**src/rtl/eeg_sample_loader_pkg.sv**
```systemverilog
// Shared types and constants for the EEG input loader and the int-res memory map.
package eeg_sample_loader_pkg;

   typedef logic [15:0] AdcData_t;
   typedef logic [15:0] IntResAddr_t;
   typedef logic [29:0] IntResDouble_t;

   typedef enum logic {
      SINGLE_WIDTH = 1'b0,
      DOUBLE_WIDTH = 1'b1
   } DataWidth_t;

   typedef enum logic [2:0] {
      INT_RES_SW_FX = 3'd0,
      INT_RES_DW_FX = 3'd1,
      INT_RES_SW_FX_LOW = 3'd2
   } FxFormatIntRes_t;

   // Regions of the intermediate-result memory, indexing mem_map.
   typedef enum int unsigned {
      EEG_INPUT_MEM   = 0,
      CLASS_TOKEN_MEM = 1,
      POS_EMB_MEM     = 2,
      ENC_OUT_MEM     = 3
   } IntResMem_t;

   localparam int unsigned NUM_INT_RES_MEM = 4;
   localparam int unsigned mem_map [NUM_INT_RES_MEM] = '{0, 3840, 3904, 4160};

   localparam int unsigned NUM_PATCHES           = 60;
   localparam int unsigned PATCH_LEN             = 64;
   localparam int unsigned EEG_NUM_SAMPLES       = NUM_PATCHES * PATCH_LEN;
   localparam int unsigned EEG_LOADER_FIFO_DEPTH = 2;

   typedef enum logic [1:0] {
      IDLE_LOAD = 2'd0,
      LOAD      = 2'd1,
      DRAIN     = 2'd2
   } EegLoaderState_t;

   // Unsigned 16b sample to Q10.20: value = sample / 65536, never negative, exact.
   function automatic IntResDouble_t adc_to_int_res_dw(input AdcData_t sample);
      return {10'b0, sample, 4'b0};
   endfunction

endpackage

```
**src/rtl/eeg_sample_loader_sample_fifo.sv**
```systemverilog
// Small synchronous FIFO with registered head; accepts push+pop when full.
module sample_fifo #(
   parameter int unsigned WIDTH = 30,
   parameter int unsigned DEPTH = 2
) (
   input  logic                       clk_i,
   input  logic                       rst_i,
   input  logic                       push_i,
   input  logic [WIDTH-1:0]           wdata_i,
   input  logic                       pop_i,
   output logic [WIDTH-1:0]           rdata_o,
   output logic                       full_o,
   output logic                       empty_o,
   output logic [$clog2(DEPTH):0]     count_o
);

   localparam int unsigned AW = (DEPTH > 1) ? $clog2(DEPTH) : 1;
   localparam int unsigned CW = $clog2(DEPTH) + 1;

   logic [WIDTH-1:0] mem_q [DEPTH];
   logic [AW-1:0]    wr_ptr_q;
   logic [AW-1:0]    rd_ptr_q;
   logic [CW-1:0]    count_q;
   logic             push_ok;
   logic             pop_ok;

   assign empty_o = (count_q == '0);
   assign full_o  = (count_q == CW'(DEPTH));
   assign count_o = count_q;
   assign rdata_o = mem_q[rd_ptr_q];

   // A push into a full buffer is only legal when the head leaves the same cycle.
   assign pop_ok  = pop_i & ~empty_o;
   assign push_ok = push_i & (~full_o | pop_ok);

   // Storage, pointers and occupancy.
   always_ff @(posedge clk_i or posedge rst_i) begin
      if (rst_i) begin
         for (int unsigned i = 0; i < DEPTH; i++) begin
            mem_q[i] <= '0;
         end
         wr_ptr_q <= '0;
         rd_ptr_q <= '0;
         count_q  <= '0;
      end else begin
         if (push_ok) begin
            mem_q[wr_ptr_q] <= wdata_i;
            wr_ptr_q        <= wr_ptr_q + AW'(1);
         end
         if (pop_ok) begin
            rd_ptr_q <= rd_ptr_q + AW'(1);
         end
         case ({push_ok, pop_ok})
            2'b10:   count_q <= count_q + CW'(1);
            2'b01:   count_q <= count_q - CW'(1);
            default: count_q <= count_q;
         endcase
      end
   end

endmodule

```
**src/rtl/eeg_sample_loader.sv**
```systemverilog
// Writes one inference window of ADC samples into the EEG_INPUT_MEM int-res region.
module eeg_sample_loader
   import eeg_sample_loader_pkg::*;
#(
   parameter int unsigned NUM_SAMPLES = EEG_NUM_SAMPLES,
   parameter int unsigned BASE_ADDR   = mem_map[EEG_INPUT_MEM],
   parameter int unsigned FIFO_DEPTH  = EEG_LOADER_FIFO_DEPTH
) (
   input  logic            clk,
   input  logic            rst,
   input  logic            start,
   input  logic            adc_valid,
   input  AdcData_t        adc_data,
   output logic            mem_req,
   output IntResAddr_t     mem_addr,
   output IntResDouble_t   mem_data,
   output DataWidth_t      mem_width,
   output FxFormatIntRes_t mem_format,
   input  logic            mem_gnt,
   output logic            busy,
   output logic            done,
   output logic            overrun,
   output logic [11:0]     sample_count
);

   localparam int unsigned CW       = $clog2(FIFO_DEPTH) + 1;
   localparam IntResAddr_t BASE     = IntResAddr_t'(BASE_ADDR);
   localparam logic [11:0] NUM_LAST = 12'(NUM_SAMPLES - 1);

   if ((NUM_SAMPLES > mem_map[CLASS_TOKEN_MEM] - BASE_ADDR) || (NUM_SAMPLES == 0)
       || (NUM_SAMPLES > 4095)) begin : g_bad_num_samples
      $error("eeg_sample_loader: NUM_SAMPLES does not fit in the EEG_INPUT_MEM region");
   end

   EegLoaderState_t state_q, state_d;
   logic [11:0]     accepted_q, accepted_d;
   logic [11:0]     sample_count_q, sample_count_d;
   IntResAddr_t     mem_addr_q, mem_addr_d;
   logic            overrun_q, overrun_d;
   logic            done_q, done_d;

   logic            fifo_full;
   logic            fifo_empty;
   logic [CW-1:0]   fifo_count;
   logic            pop;
   logic            push;
   logic            drop;
   logic            sample_slot;

   assign mem_req      = ~fifo_empty;
   assign mem_addr     = mem_addr_q;
   assign mem_width    = DOUBLE_WIDTH;
   assign mem_format   = INT_RES_DW_FX;
   assign busy         = (state_q != IDLE_LOAD);
   assign done         = done_q;
   assign overrun      = overrun_q;
   assign sample_count = sample_count_q;

   assign pop         = mem_req & mem_gnt;
   assign sample_slot = (state_q == LOAD) & adc_valid;
   assign push        = sample_slot & (~fifo_full | pop);
   assign drop        = sample_slot & fifo_full & ~pop;

   sample_fifo #(
      .WIDTH ($bits(IntResDouble_t)),
      .DEPTH (FIFO_DEPTH)
   ) u_fifo (
      .clk_i   (clk),
      .rst_i   (rst),
      .push_i  (push),
      .wdata_i (adc_to_int_res_dw(adc_data)),
      .pop_i   (pop),
      .rdata_o (mem_data),
      .full_o  (fifo_full),
      .empty_o (fifo_empty),
      .count_o (fifo_count)
   );

   // State and counter registers.
   always_ff @(posedge clk or posedge rst) begin
      if (rst) begin
         state_q        <= IDLE_LOAD;
         accepted_q     <= '0;
         sample_count_q <= '0;
         mem_addr_q     <= BASE;
         overrun_q      <= 1'b0;
         done_q         <= 1'b0;
      end else begin
         state_q        <= state_d;
         accepted_q     <= accepted_d;
         sample_count_q <= sample_count_d;
         mem_addr_q     <= mem_addr_d;
         overrun_q      <= overrun_d;
         done_q         <= done_d;
      end
   end

   // Next-state: accept samples until the window is full, then drain the buffer.
   always_comb begin
      state_d        = state_q;
      accepted_d     = accepted_q;
      sample_count_d = sample_count_q;
      mem_addr_d     = mem_addr_q;
      overrun_d      = overrun_q;
      done_d         = 1'b0;

      if (pop) begin
         sample_count_d = sample_count_q + 12'd1;
         mem_addr_d     = mem_addr_q + 16'd1;
      end

      case (state_q)
         IDLE_LOAD: begin
            if (start) begin
               state_d        = LOAD;
               accepted_d     = '0;
               sample_count_d = '0;
               mem_addr_d     = BASE;
               overrun_d      = 1'b0;
            end
         end
         LOAD: begin
            if (push) begin
               accepted_d = accepted_q + 12'd1;
               if (accepted_q == NUM_LAST) begin
                  state_d = DRAIN;
               end
            end
            if (drop) begin
               overrun_d = 1'b1;
            end
         end
         DRAIN: begin
            if (pop && (fifo_count == CW'(1))) begin
               state_d = IDLE_LOAD;
               done_d  = 1'b1;
            end
         end
         default: begin
            state_d = IDLE_LOAD;
         end
      endcase
   end

endmodule

```
**config.mk**
```make
export PLATFORM = ihp-sg13g2
export DESIGN_NAME = eeg_sample_loader
export DESIGN_NICKNAME = d
export VERILOG_FILES = /design/src/rtl/eeg_sample_loader_pkg.sv /design/src/rtl/eeg_sample_loader_sample_fifo.sv /design/src/rtl/eeg_sample_loader.sv
export SDC_FILE = /design/constraint.sdc
export NUM_CORES = 1
export LEC_CHECK = 0
export BUFFER_PORTS_ARGS = -buffer_cell sg13g2_buf_2
export CORE_MARGIN = 20
export CORE_UTILIZATION = 39
export DETAILED_ROUTE_END_ITERATION = 12
export PLACE_DENSITY = 0.62
export SLEW_MARGIN = 20
export SYNTH_ARGS = -nofsm -noshare
export SYNTH_HDL_FRONTEND = slang
export SYNTH_SLANG_ARGS = --single-unit
```
**constraint.sdc**
```tcl
create_clock -name clk -period 1.9 [get_ports clk]
set_clock_uncertainty 0.2 [all_clocks]
set_input_delay 0 -clock clk [delete_from_list [all_inputs] [get_ports clk]]
set_output_delay 0 -clock clk [all_outputs]
set_load 0.05 [all_outputs]
```
==> results of run 1 <==
==> routing by layer <==
layer,routed length [µm],global-route usage,vias up
Metal5,0,0,-
Metal4,38,0,0
Metal3,6260,0.0990,16
Metal2,7020,0.139,1373
Metal1,-,-,1631
==> flip-flops by register name (all words and copies together), names as in the netlist, 2 cells and up <==
signal          cells
u_fifo.count_o      2
accepted_q         12
u_fifo.mem_q       32
state_q             2
mem_addr           16
sample_count       12
==> power groups by stage <==
stage	logic, mW	clock network [mW]	registers, mW
final	2.11	1.06	3.33
after global routing	2.26	1.16	3.38
after CTS	2.13	1.09	3.33
after detailed placement	2.07	0	3.35
after global placement	2.04	0	3.35
after floorplan	1.45	0	3.47
==> final timing paths <==
kind                            depth (start not counted)  slack, ns                to       startpoint
worst max register to register                          6       0.13  u_fifo.mem_q[13]       state_q[0]
worst min-delay path                                    3       0.03  u_fifo.mem_q[37]      adc_data[3]
worst min register to register                          1       0.11   u_fifo.wr_ptr_q  u_fifo.wr_ptr_q
min in group asynchronous                               3       0.21      mem_addr[14]              rst
worst max-delay path                                    6       0.13  u_fifo.mem_q[13]       state_q[0]
max in group asynchronous                               5       0.83   sample_count[6]              rst
==> timing repair <==
action / 4_1_cts / 5_1_grt
hold endpoints to repair: 56 / 0
resized for setup: 0 / 1
setup buffers: 0 / 2
hold buffers: 23 / 0
endpoints found under the setup margin: 0 / 11
==> per-stage QoR <==
| stage | cell area, µm² | hold slack, ns | utilization | setup WS, ns |
|---|---|---|---|---|
| after global routing | 8830 | 0.000184 | 0.486 | 0.0305 |
| after detailed placement | 8040 | -0.000361 | 0.443 | 0.224 |
| after CTS | 8810 | 0.00565 | 0.485 | 0.0357 |
| after global placement | 8040 | -0.00259 | 0.443 | 0.282 |
| final | 8830 | 0.0257 | 0.486 | 0.131 |
| after floorplan | 7530 | -0.0918 | - | 0.104 |
==> cell families after synthesis <==
| kind of cell | after synthesis | synth area share |
|---|---|---|
| xor+xnor | 17 | 0.0333 |
| buf+inv | 62 | 0.0724 |
| simple gates | 128 | 0.165 |
| compound gates | 47 | 0.0629 |
| mux | 55 | 0.136 |
| flops | 80 | 0.528 |
| other cells | 2 | 0.00196 |
==> final cells by class <==
cell class | count | area share
Clock buffer | 17 | 0.0444
Sequential cell | 80 | 0.444
Multi-Input combinational cell | 247 | 0.334
Tie cell | 18 | 0.0148
Inverter | 26 | 0.0160
Timing Repair Buffer | 131 | 0.147
==> critical path: cells and delay by family (launching register included) <==
family	cells	cell delay (ns)
buffers and inverters	2	0.60
and+or+nand+nor	2	0.33
DFF	1	0.26
muxes	1	0.16
AOI/OAI and AO/OA	1	0.10
==> cells in the final DEF (no fill, tap or decap), drive strengths merged, types with 5 or more instances in the layout <==
cell / count
nor4: 5
a21o: 8
nand3: 15
xnor2: 16
mux2: 55
nand3b: 11
or3: 6
tielo: 16
o21ai: 18
nand4: 9
nand2: 12
a21oi: 20
buf: 125
inv: 26
nor2b: 7
nor2: 34
and2: 5
dlygate4sd3: 23
nor3: 12
dfrbpq: 80
==> reports/qor.csv, run 1 <==
metric,value,unit
outcome,finished with violations,
violations,max-fanout violations,
pin_count,87,
power_density,736,nW/µm²
start_util,0.408,
seqPwrFrac,0.512,
grt_overflow,0,
setup.worst_path.end_class,flip-flop,
die_w,178,µm
vias,3020,
irDropWorstVdd,5.97,mV
clock_sink_count,80,
core_area,18200,µm²
comb_power_share,0.324,
synth_area_leaders,"dfrbpq_1 53%, mux2_1 12%, nor2_1 3.3%",
design.die.area,31700,µm²
switchingPower,1.93,mW
max_stage_delay,0.45,ns
wl,13.3,mm
slew_headroom,0.816,
drv_cap,0,
dpl.hpwl,10.0,mm
grt_pass1_vias,3203,
layout_min_cycle_time,1.77,ns
yosysWarnings,1,
place.gp.congestion,0.520,
final_hold_viol_count,0,
cts-buffers-inserted,17,
path_clk_slew,0.03,ns
io_buffer_count,68,
crit_slowest_cell,dlygate4sd3_1,
cp-start-kind,flip-flop,
grt_start_max_net_pins,17,
yosysUniqueCellTypes,36,
p_clk_frac,0.164,
tns,0,ns
row_count,35,
fin_nets,542,
min_path_type,in -> reg,
h-tree-depth,4,
multi_input_area,2950,µm²
final_cells,519,
antenna_found_initial,0,
rsz0062_at_grt,false,
crit_path_cell_trace,nand3b_1 > a21oi_2 > dlygate4sd3_1 > nand2_2 > buf_1 > mux2_2,
tap_cells,0,
synth_area,7420,µm²
required,1.91,ns
cts_root_buf,buf_4,
yosys.area.top_type,dfrbpq_1,
cts_tree,done,
ant_nets,0,
ys_top_cells_by_count,"80 x dfrbpq_1, 48 x mux2_1, 34 x nor2_1",
grt_pass1_wl,21.0,mm
first_iter_violations,98,
yosys.area.top_type_share,0.528,
grt_usage,0.0584,
p_int,4.57,mW
cp.arrival,1.78,ns
vias_per_cell,5.82,
p_leak,639,nW
avgSynthCellArea,19.0,µm²
slew_violations,0,
worstSetupPathType,reg -> reg,
worstPathMaxFanout,8,
ys_ff_latch,80,
yosysSeqAreaShare,0.528,
synthCells,391,
seqCellArea,3920,µm²
diodes,0,
cts_buffer_depth,2,
worst_pin_slew,0.460,ns
max_freq,565,MHz
drive_above_1_share,0.195,
clk_latency,0.33,ns
die_y,178,µm
finalSetupViolCount,0,
drv_fanout,1,
route.detailed.drc,0,
yosysMostFrequentCell,dfrbpq_1,
drt-wirelength-per-cell,25.7,µm
swShare,0.296,
fillCellCount,1024,
min_period_over_period,0.931,
area_growth,19.0,%
drt_first_pass_iters,4,
post-place-cells,477,
synthFlopType,dfrbpq_1,
p_total,6.50,mW
Note: power is estimated with default switching activity, not from simulation.
==> run 2: changes to the inputs <==
--- a/config.mk
+++ b/config.mk
@@ -8,2 +8,3 @@
 export BUFFER_PORTS_ARGS = -buffer_cell sg13g2_buf_2
+export CORE_ASPECT_RATIO = 0.7
 export CORE_MARGIN = 20
@@ -11,3 +12,3 @@
 export DETAILED_ROUTE_END_ITERATION = 12
-export PLACE_DENSITY = 0.62
+export PLACE_DENSITY = 0.59
 export SLEW_MARGIN = 20
==> constraint.sdc (replaced) <==
create_clock -name clk -period 1.77 [get_ports clk]
set_clock_uncertainty 0.2 [all_clocks]
set_input_delay 0 -clock clk [delete_from_list [all_inputs] [get_ports clk]]
set_output_delay 0 -clock clk [all_outputs]
set_load 0.01 [all_outputs]
==> run 2 against run 1 <==
  * The run still ends with max-fanout violations unresolved
  * Combinational power decreased by 24%
  * Non-clock buffer count unchanged
  * Fmax increased by 13%
  * Cell count unchanged
  * Sequential cell count unchanged
  * Global-route usage about the same
  * Register-to-register slack improved by 0.08 ns
==> reports/qor.csv, run 2 (same netlist as run 1, synthesis figures left out) <==
metric,value,unit,change
slew_violations,0,,unchanged
required,1.74,ns,was 1.91 ns
place.gp.congestion,0.530,,was 0.520
min_path_type,in -> reg,,unchanged
drt_first_pass_iters,4,,unchanged
vias,2987,,was 3020
pin_count,87,,unchanged
ant_nets,0,,unchanged
design.die.area,31800,µm²,was 31700 µm²
fin_nets,542,,unchanged
post-place-cells,481,,was 477
setup.worst_path.end_class,flip-flop,,unchanged
wl_metal3,6.21,mm,was 6.26 mm
tap_cells,0,,unchanged
final_hold_viol_count,0,,unchanged
irDropWorstVdd,5.07,mV,was 5.97 mV
antenna_found_initial,0,,unchanged
vias_per_cell,5.76,,was 5.82
postCtsSetupRepairBufs,0,,unchanged
drv_fanout,1,,unchanged
finalSetupViolCount,0,,unchanged
outcome,finished with violations,,unchanged
diodes,0,,unchanged
die_y,155,µm,was 178 µm
core_area,18000,µm²,was 18200 µm²
worstPathMaxFanout,8,,unchanged
drv_cap,0,,unchanged
grt_pass1_vias,3311,,was 3203
wl_metal2,7.18,mm,was 7.02 mm
clock_sink_count,80,,unchanged
grt_start_max_net_pins,17,,unchanged
cp-start-kind,flip-flop,,unchanged
min_period_over_period,0.882,,was 0.931
die_w,205,µm,was 178 µm
final_common_cell,dfrbpq_1,,unchanged
max_stage_delay,0.29,ns,was 0.45 ns
power_density,773,nW/µm²,was 736 nW/µm²
io_buffer_count,68,,unchanged
cts_buffer_depth,2,,unchanged
grt_pass1_wl,20.9,mm,was 21.0 mm
clk_latency,0.30,ns,was 0.33 ns
crit_slowest_cell,nor2b_2,,was dlygate4sd3_1
metal4WireLength,96,µm,was 38 µm
row_count,29,,was 35
grt_usage,0.0583,,was 0.0584
p_leak,617,nW,was 639 nW
worst_pin_slew,0.381,ns,was 0.460 ns
slew_headroom,0.848,,was 0.816
highest_layer,Metal4,,unchanged
final_cells,519,,unchanged
crit_path_cell_trace,nand3b_1 > a21oi_2 > nor2b_2 > buf_4 > mux2_1,,was nand3b_1 > a21oi_2 > dlygate4sd3_1 > nand2_2 > buf_1 > mux2_2
start_util,0.411,,was 0.408
wl,13.5,mm,was 13.3 mm
h-tree-depth,4,,unchanged
tns,0,ns,unchanged
timing.hold.ws,0.0693,ns,was 0.0257 ns
dpl.hpwl,10.4,mm,was 10.0 mm
drt-wirelength-per-cell,26.0,µm,was 25.7 µm
cts-buffers-inserted,17,,unchanged
first_iter_violations,90,,was 98
cts_root_buf,buf_8,,was buf_4
drive_above_1_share,0.195,,unchanged
path_clk_slew,0.03,ns,about the same
max_freq,640,MHz,was 565 MHz
rsz0062_at_grt,false,,unchanged
cts_tree,done,,unchanged
layout_common_cells,"80 x dfrbpq_1, 70 x buf_2, 48 x mux2_1, 38 x buf_1, 34 x nor2_1",,"was 80 x dfrbpq_1, 72 x buf_2, 48 x mux2_1, 35 x buf_1, 34 x nor2_1"
area_growth,23.8,%,was 19.0%
grt_overflow,0,,unchanged
route.detailed.drc,0,,unchanged
violations,max-fanout violations,,unchanged
cp.arrival,1.54,ns,was 1.78 ns
top_register,u_fifo.mem_q,,unchanged
largest_reg_flops,32,,unchanged
worstSetupPathType,reg -> reg,,unchanged
layout_min_cycle_time,1.56,ns,was 1.77 ns
-- run 2: final timing paths --
path                                 start          endpoint  slack (ns)  cells past startpoint
setup / recovery                state_q[0]  u_fifo.mem_q[42]        0.21                      5
hold / removal                 adc_data[1]  u_fifo.mem_q[35]        0.07                      3
setup reg to reg                state_q[0]  u_fifo.mem_q[42]        0.21                      5
hold reg to reg            u_fifo.wr_ptr_q   u_fifo.wr_ptr_q        0.12                      1
max in group asynchronous              rst   sample_count[1]        0.69                      5
min in group asynchronous              rst     accepted_q[0]        0.16                      3
-- run 2: area by class of cell --
type / count / area, µm²
Sequential cell: 80 / 3920
Multi-Input combinational cell: 247 / 2950
Tie cell: 18 / 131
Timing Repair Buffer: 131 / 1290
Inverter: 26 / 143
Clock buffer: 17 / 749
Fill cell: 1017 / 8870
-- run 2: metal layers --
metal   global-route usage  vias to the layer above
Metal3              0.0981                       15
Metal1                   -                     1643
Metal5                   0                        -
Metal4                   0                        0
Metal2               0.140                     1329
-- run 2: what timing repair did --
| action | 4_1_cts | 5_1_grt |
|---|---|---|
| hold buffers | 21 | 0 |
| gates resized for setup | 0 | 0 |
| hold endpoints to repair | 63 | 0 |
-- run 2: per-stage QoR --
stage | util | setup slack, ns | cell area, µm² | power (mW)
after floorplan | - | 0.416 | 7540 | 4.64
after global placement | 0.448 | 0.258 | 8090 | 5.18
after detailed placement | 0.448 | 0.191 | 8090 | 5.21
after CTS | 0.509 | 0.200 | 9180 | 7.18
after global routing | 0.509 | 0.0938 | 9180 | 7.43
final | 0.509 | 0.208 | 9180 | 7.10
-- run 2: critical path: cells and delay by family, from the launching register on --
kind,cells,cell delay (ns)
compound gates,1,0.15
simple gates,2,0.50
flops,1,0.22
buf+inv,1,0.20
mux,1,0.17
-- run 2: where the power goes --
group / switching, mW / total, mW / internal, mW
logic: 0.694 / 1.61 / 0.921
clock network: 0.560 / 1.91 / 1.35
registers: 0.287 / 3.58 / 3.29
total: 1.54 / 7.10 / 5.56
==> run 3: changes to the inputs <==
- CORE_MARGIN: 20 -> unset
==> run 3 against run 2 <==
  * Worst setup slack got worse by 0.061 ns
  * First-iteration DRC count is 100% higher
  * The run still ends with max-fanout violations unresolved
  * Routed wire length fell by 3.9%
  * Core utilization decreased by 1.7 points
  * Largest power group unchanged
  * Combinational power hardly changed
  * Largest cell class unchanged
  * Non-clock buffer count decreased by 3
==> reports/qor.csv, run 3 (same netlist as run 1, synthesis figures left out) <==
metric,value,unit,change
crit_family,simple AND/OR/NAND/NOR gates,,unchanged
largest_reg_flops,32,,unchanged
grt_pass1_vias,3370,,was 3311
worst_pin_slew,0.365,ns,was 0.381 ns
h-tree-depth,4,,unchanged
irDropWorstVdd,8.76,mV,was 5.07 mV
power_density,776,nW/µm²,was 773 nW/µm²
route.detailed.drc,0,,unchanged
crit_path_cell_trace,nand3b_1 > a21oi_2 > nor2b_2 > mux2_1 > dlygate4sd3_1,,was nand3b_1 > a21oi_2 > nor2b_2 > buf_4 > mux2_1
drv_fanout,1,,unchanged
postCtsSetupRepairBufs,0,,unchanged
worstPathMaxFanout,5,,was 8
cts_resized,0,,unchanged
row_count,30,,was 29
die_y,150,µm,was 155 µm
io_buffer_count,68,,unchanged
crit_buf_inv,1,,unchanged
finalSetupViolCount,0,,unchanged
placed_cell_area,8040,µm²,was 8090 µm²
drv_cap,0,,unchanged
layout_common_cells,"80 x dfrbpq_1, 71 x buf_2, 48 x mux2_1, 35 x buf_1, 34 x nor2_1",,"was 80 x dfrbpq_1, 70 x buf_2, 48 x mux2_1, 38 x buf_1, 34 x nor2_1"
r2r-start,state_q[1],,was state_q[0]
slew_headroom,0.854,,was 0.848
crit_slowest_cell,dlygate4sd3_1,,was nor2b_2
top_register,u_fifo.mem_q,,unchanged
area_growth,23.3,%,was 23.8%
pin_count,87,,unchanged
ant_nets,0,,unchanged
layout_min_cycle_time,1.62,ns,was 1.56 ns
first_iter_violations,182,,was 90
required,1.74,ns,about the same
vias_per_cell,5.80,,was 5.76
grt_start_max_net_pins,17,,unchanged
worstSetupPathType,reg -> reg,,unchanged
tns,0,ns,unchanged
violations,max-fanout violations,,unchanged
max_freq,616,MHz,was 640 MHz
grt_overflow,0,,unchanged
drt-wirelength-per-cell,25.1,µm,was 26.0 µm
place.gp.congestion,0.516,,was 0.530
max_stage_delay,0.37,ns,was 0.29 ns
antenna_found_initial,0,,unchanged
final_common_cell,dfrbpq_1,,unchanged
final_cell_area,9150,µm²,was 9180 µm²
design.die.area,30100,µm²,was 31800 µm²
grt_usage,0.0608,,was 0.0583
core_area,18600,µm²,was 18000 µm²
grt_pass1_wl,21.1,mm,was 20.9 mm
die_w,200,µm,was 205 µm
min_period_over_period,0.917,,was 0.882
fin_nets,539,,was 542
start_util,0.398,,was 0.411
setup.worst_path.end_class,flip-flop,,unchanged
fillCellCount,1044,,was 1017
path_clk_slew,0.03,ns,about the same
dpl.hpwl,9.74,mm,was 10.4 mm
final_hold_viol_count,0,,unchanged
wl,13.0,mm,was 13.5 mm
cts_buffer_depth,2,,unchanged
tap_cells,0,,unchanged
cts_root_buf,buf_8,,unchanged
min_path_type,in -> reg,,unchanged
drt_first_pass_iters,4,,unchanged
drive_above_1_share,0.194,,was 0.195
cp-startpoint,state_q[1],,was state_q[0]
outcome,finished with violations,,unchanged
rsz0062_at_grt,false,,unchanged
p_leak,657,nW,was 617 nW
vias,2994,,was 2987
clock_sink_count,80,,unchanged
cts_tree,done,,unchanged
diodes,0,,unchanged
cts-buffers-inserted,17,,unchanged
cp.arrival,1.60,ns,was 1.54 ns
slew_violations,0,,unchanged
cp-start-kind,flip-flop,,unchanged
clk_latency,0.29,ns,was 0.30 ns
hold_path.startpoint,adc_data[8],,was adc_data[1]
-- run 3: cell types whose count changed in the layout (fill, tap and decap cells not counted), sizes merged --
cell | before | now
buf | 127 | 123
dlygate4sd3 | 21 | 22
-- run 3: report_power, final --
| group | switching [mW] | total, mW | internal (mW) |
|---|---|---|---|
| clock network | 0.579 | 1.93 | 1.35 |
| logic | 0.681 | 1.60 | 0.916 |
| registers | 0.286 | 3.57 | 3.29 |
| total | 1.55 | 7.10 | 5.55 |
-- run 3: path summary, 6_finish.rpt --
path	endpoint	slack [ns]	cells after the start
setup / recovery	u_fifo.mem_q[48]	0.15	5
setup reg to reg	u_fifo.mem_q[48]	0.15	5
max in group asynchronous	mem_addr[6]	0.71	5
hold reg to reg	u_fifo.rd_ptr_q	0.10	1
hold / removal	u_fifo.mem_q[42]	0.06	3
min in group asynchronous	done	0.13	3
-- run 3: final cells by class --
| cell class | instances | area (µm²) | area share |
|---|---|---|---|
| clock buffers | 17 | 749 | 0.0819 |
| tie cells | 18 | 131 | 0.0143 |
| repair buffers | 128 | 1260 | 0.137 |
| multi-input cells | 247 | 2950 | 0.322 |
| flip-flops and latches | 80 | 3920 | 0.428 |
| inverters | 26 | 143 | 0.0157 |
-- run 3: routing by layer --
layer / wire length, µm / share of wire / track usage / vias to the layer above
Metal1: - / - / - / 1626
Metal2: 6570 / 0.51 / 0.138 / 1340
Metal3: 6300 / 0.49 / 0.108 / 28
Metal4: 83 / 0.0064 / 0 / 0
Metal5: 0 / 0 / 0 / -
-- run 3: repair_timing --
action / CTS / global route
setup endpoints to repair: 0 / 0
hold buffers: 22 / 0
hold endpoints to repair: 59 / 0
-- run 3: stage by stage --
step	worst slack [ns]	power, mW	instances	hold slack, ns	util
CTS	0.148	7.16	516	0.0418	0.491
global placement	0.214	5.14	477	-0.000831	0.432
detailed placement	0.217	5.17	477	-0.00176	0.432
floorplan	0.416	4.64	407	-0.0918	-
finish	0.148	7.10	516	0.0645	0.491
global route	0.0350	7.44	516	0.0552	0.491
-- run 3: tightest hold or removal path, stage by stage --
cell and delay [ns]:
dlygate4sd3_1 0.34, buf_2 0.07, mux2_1 0.08
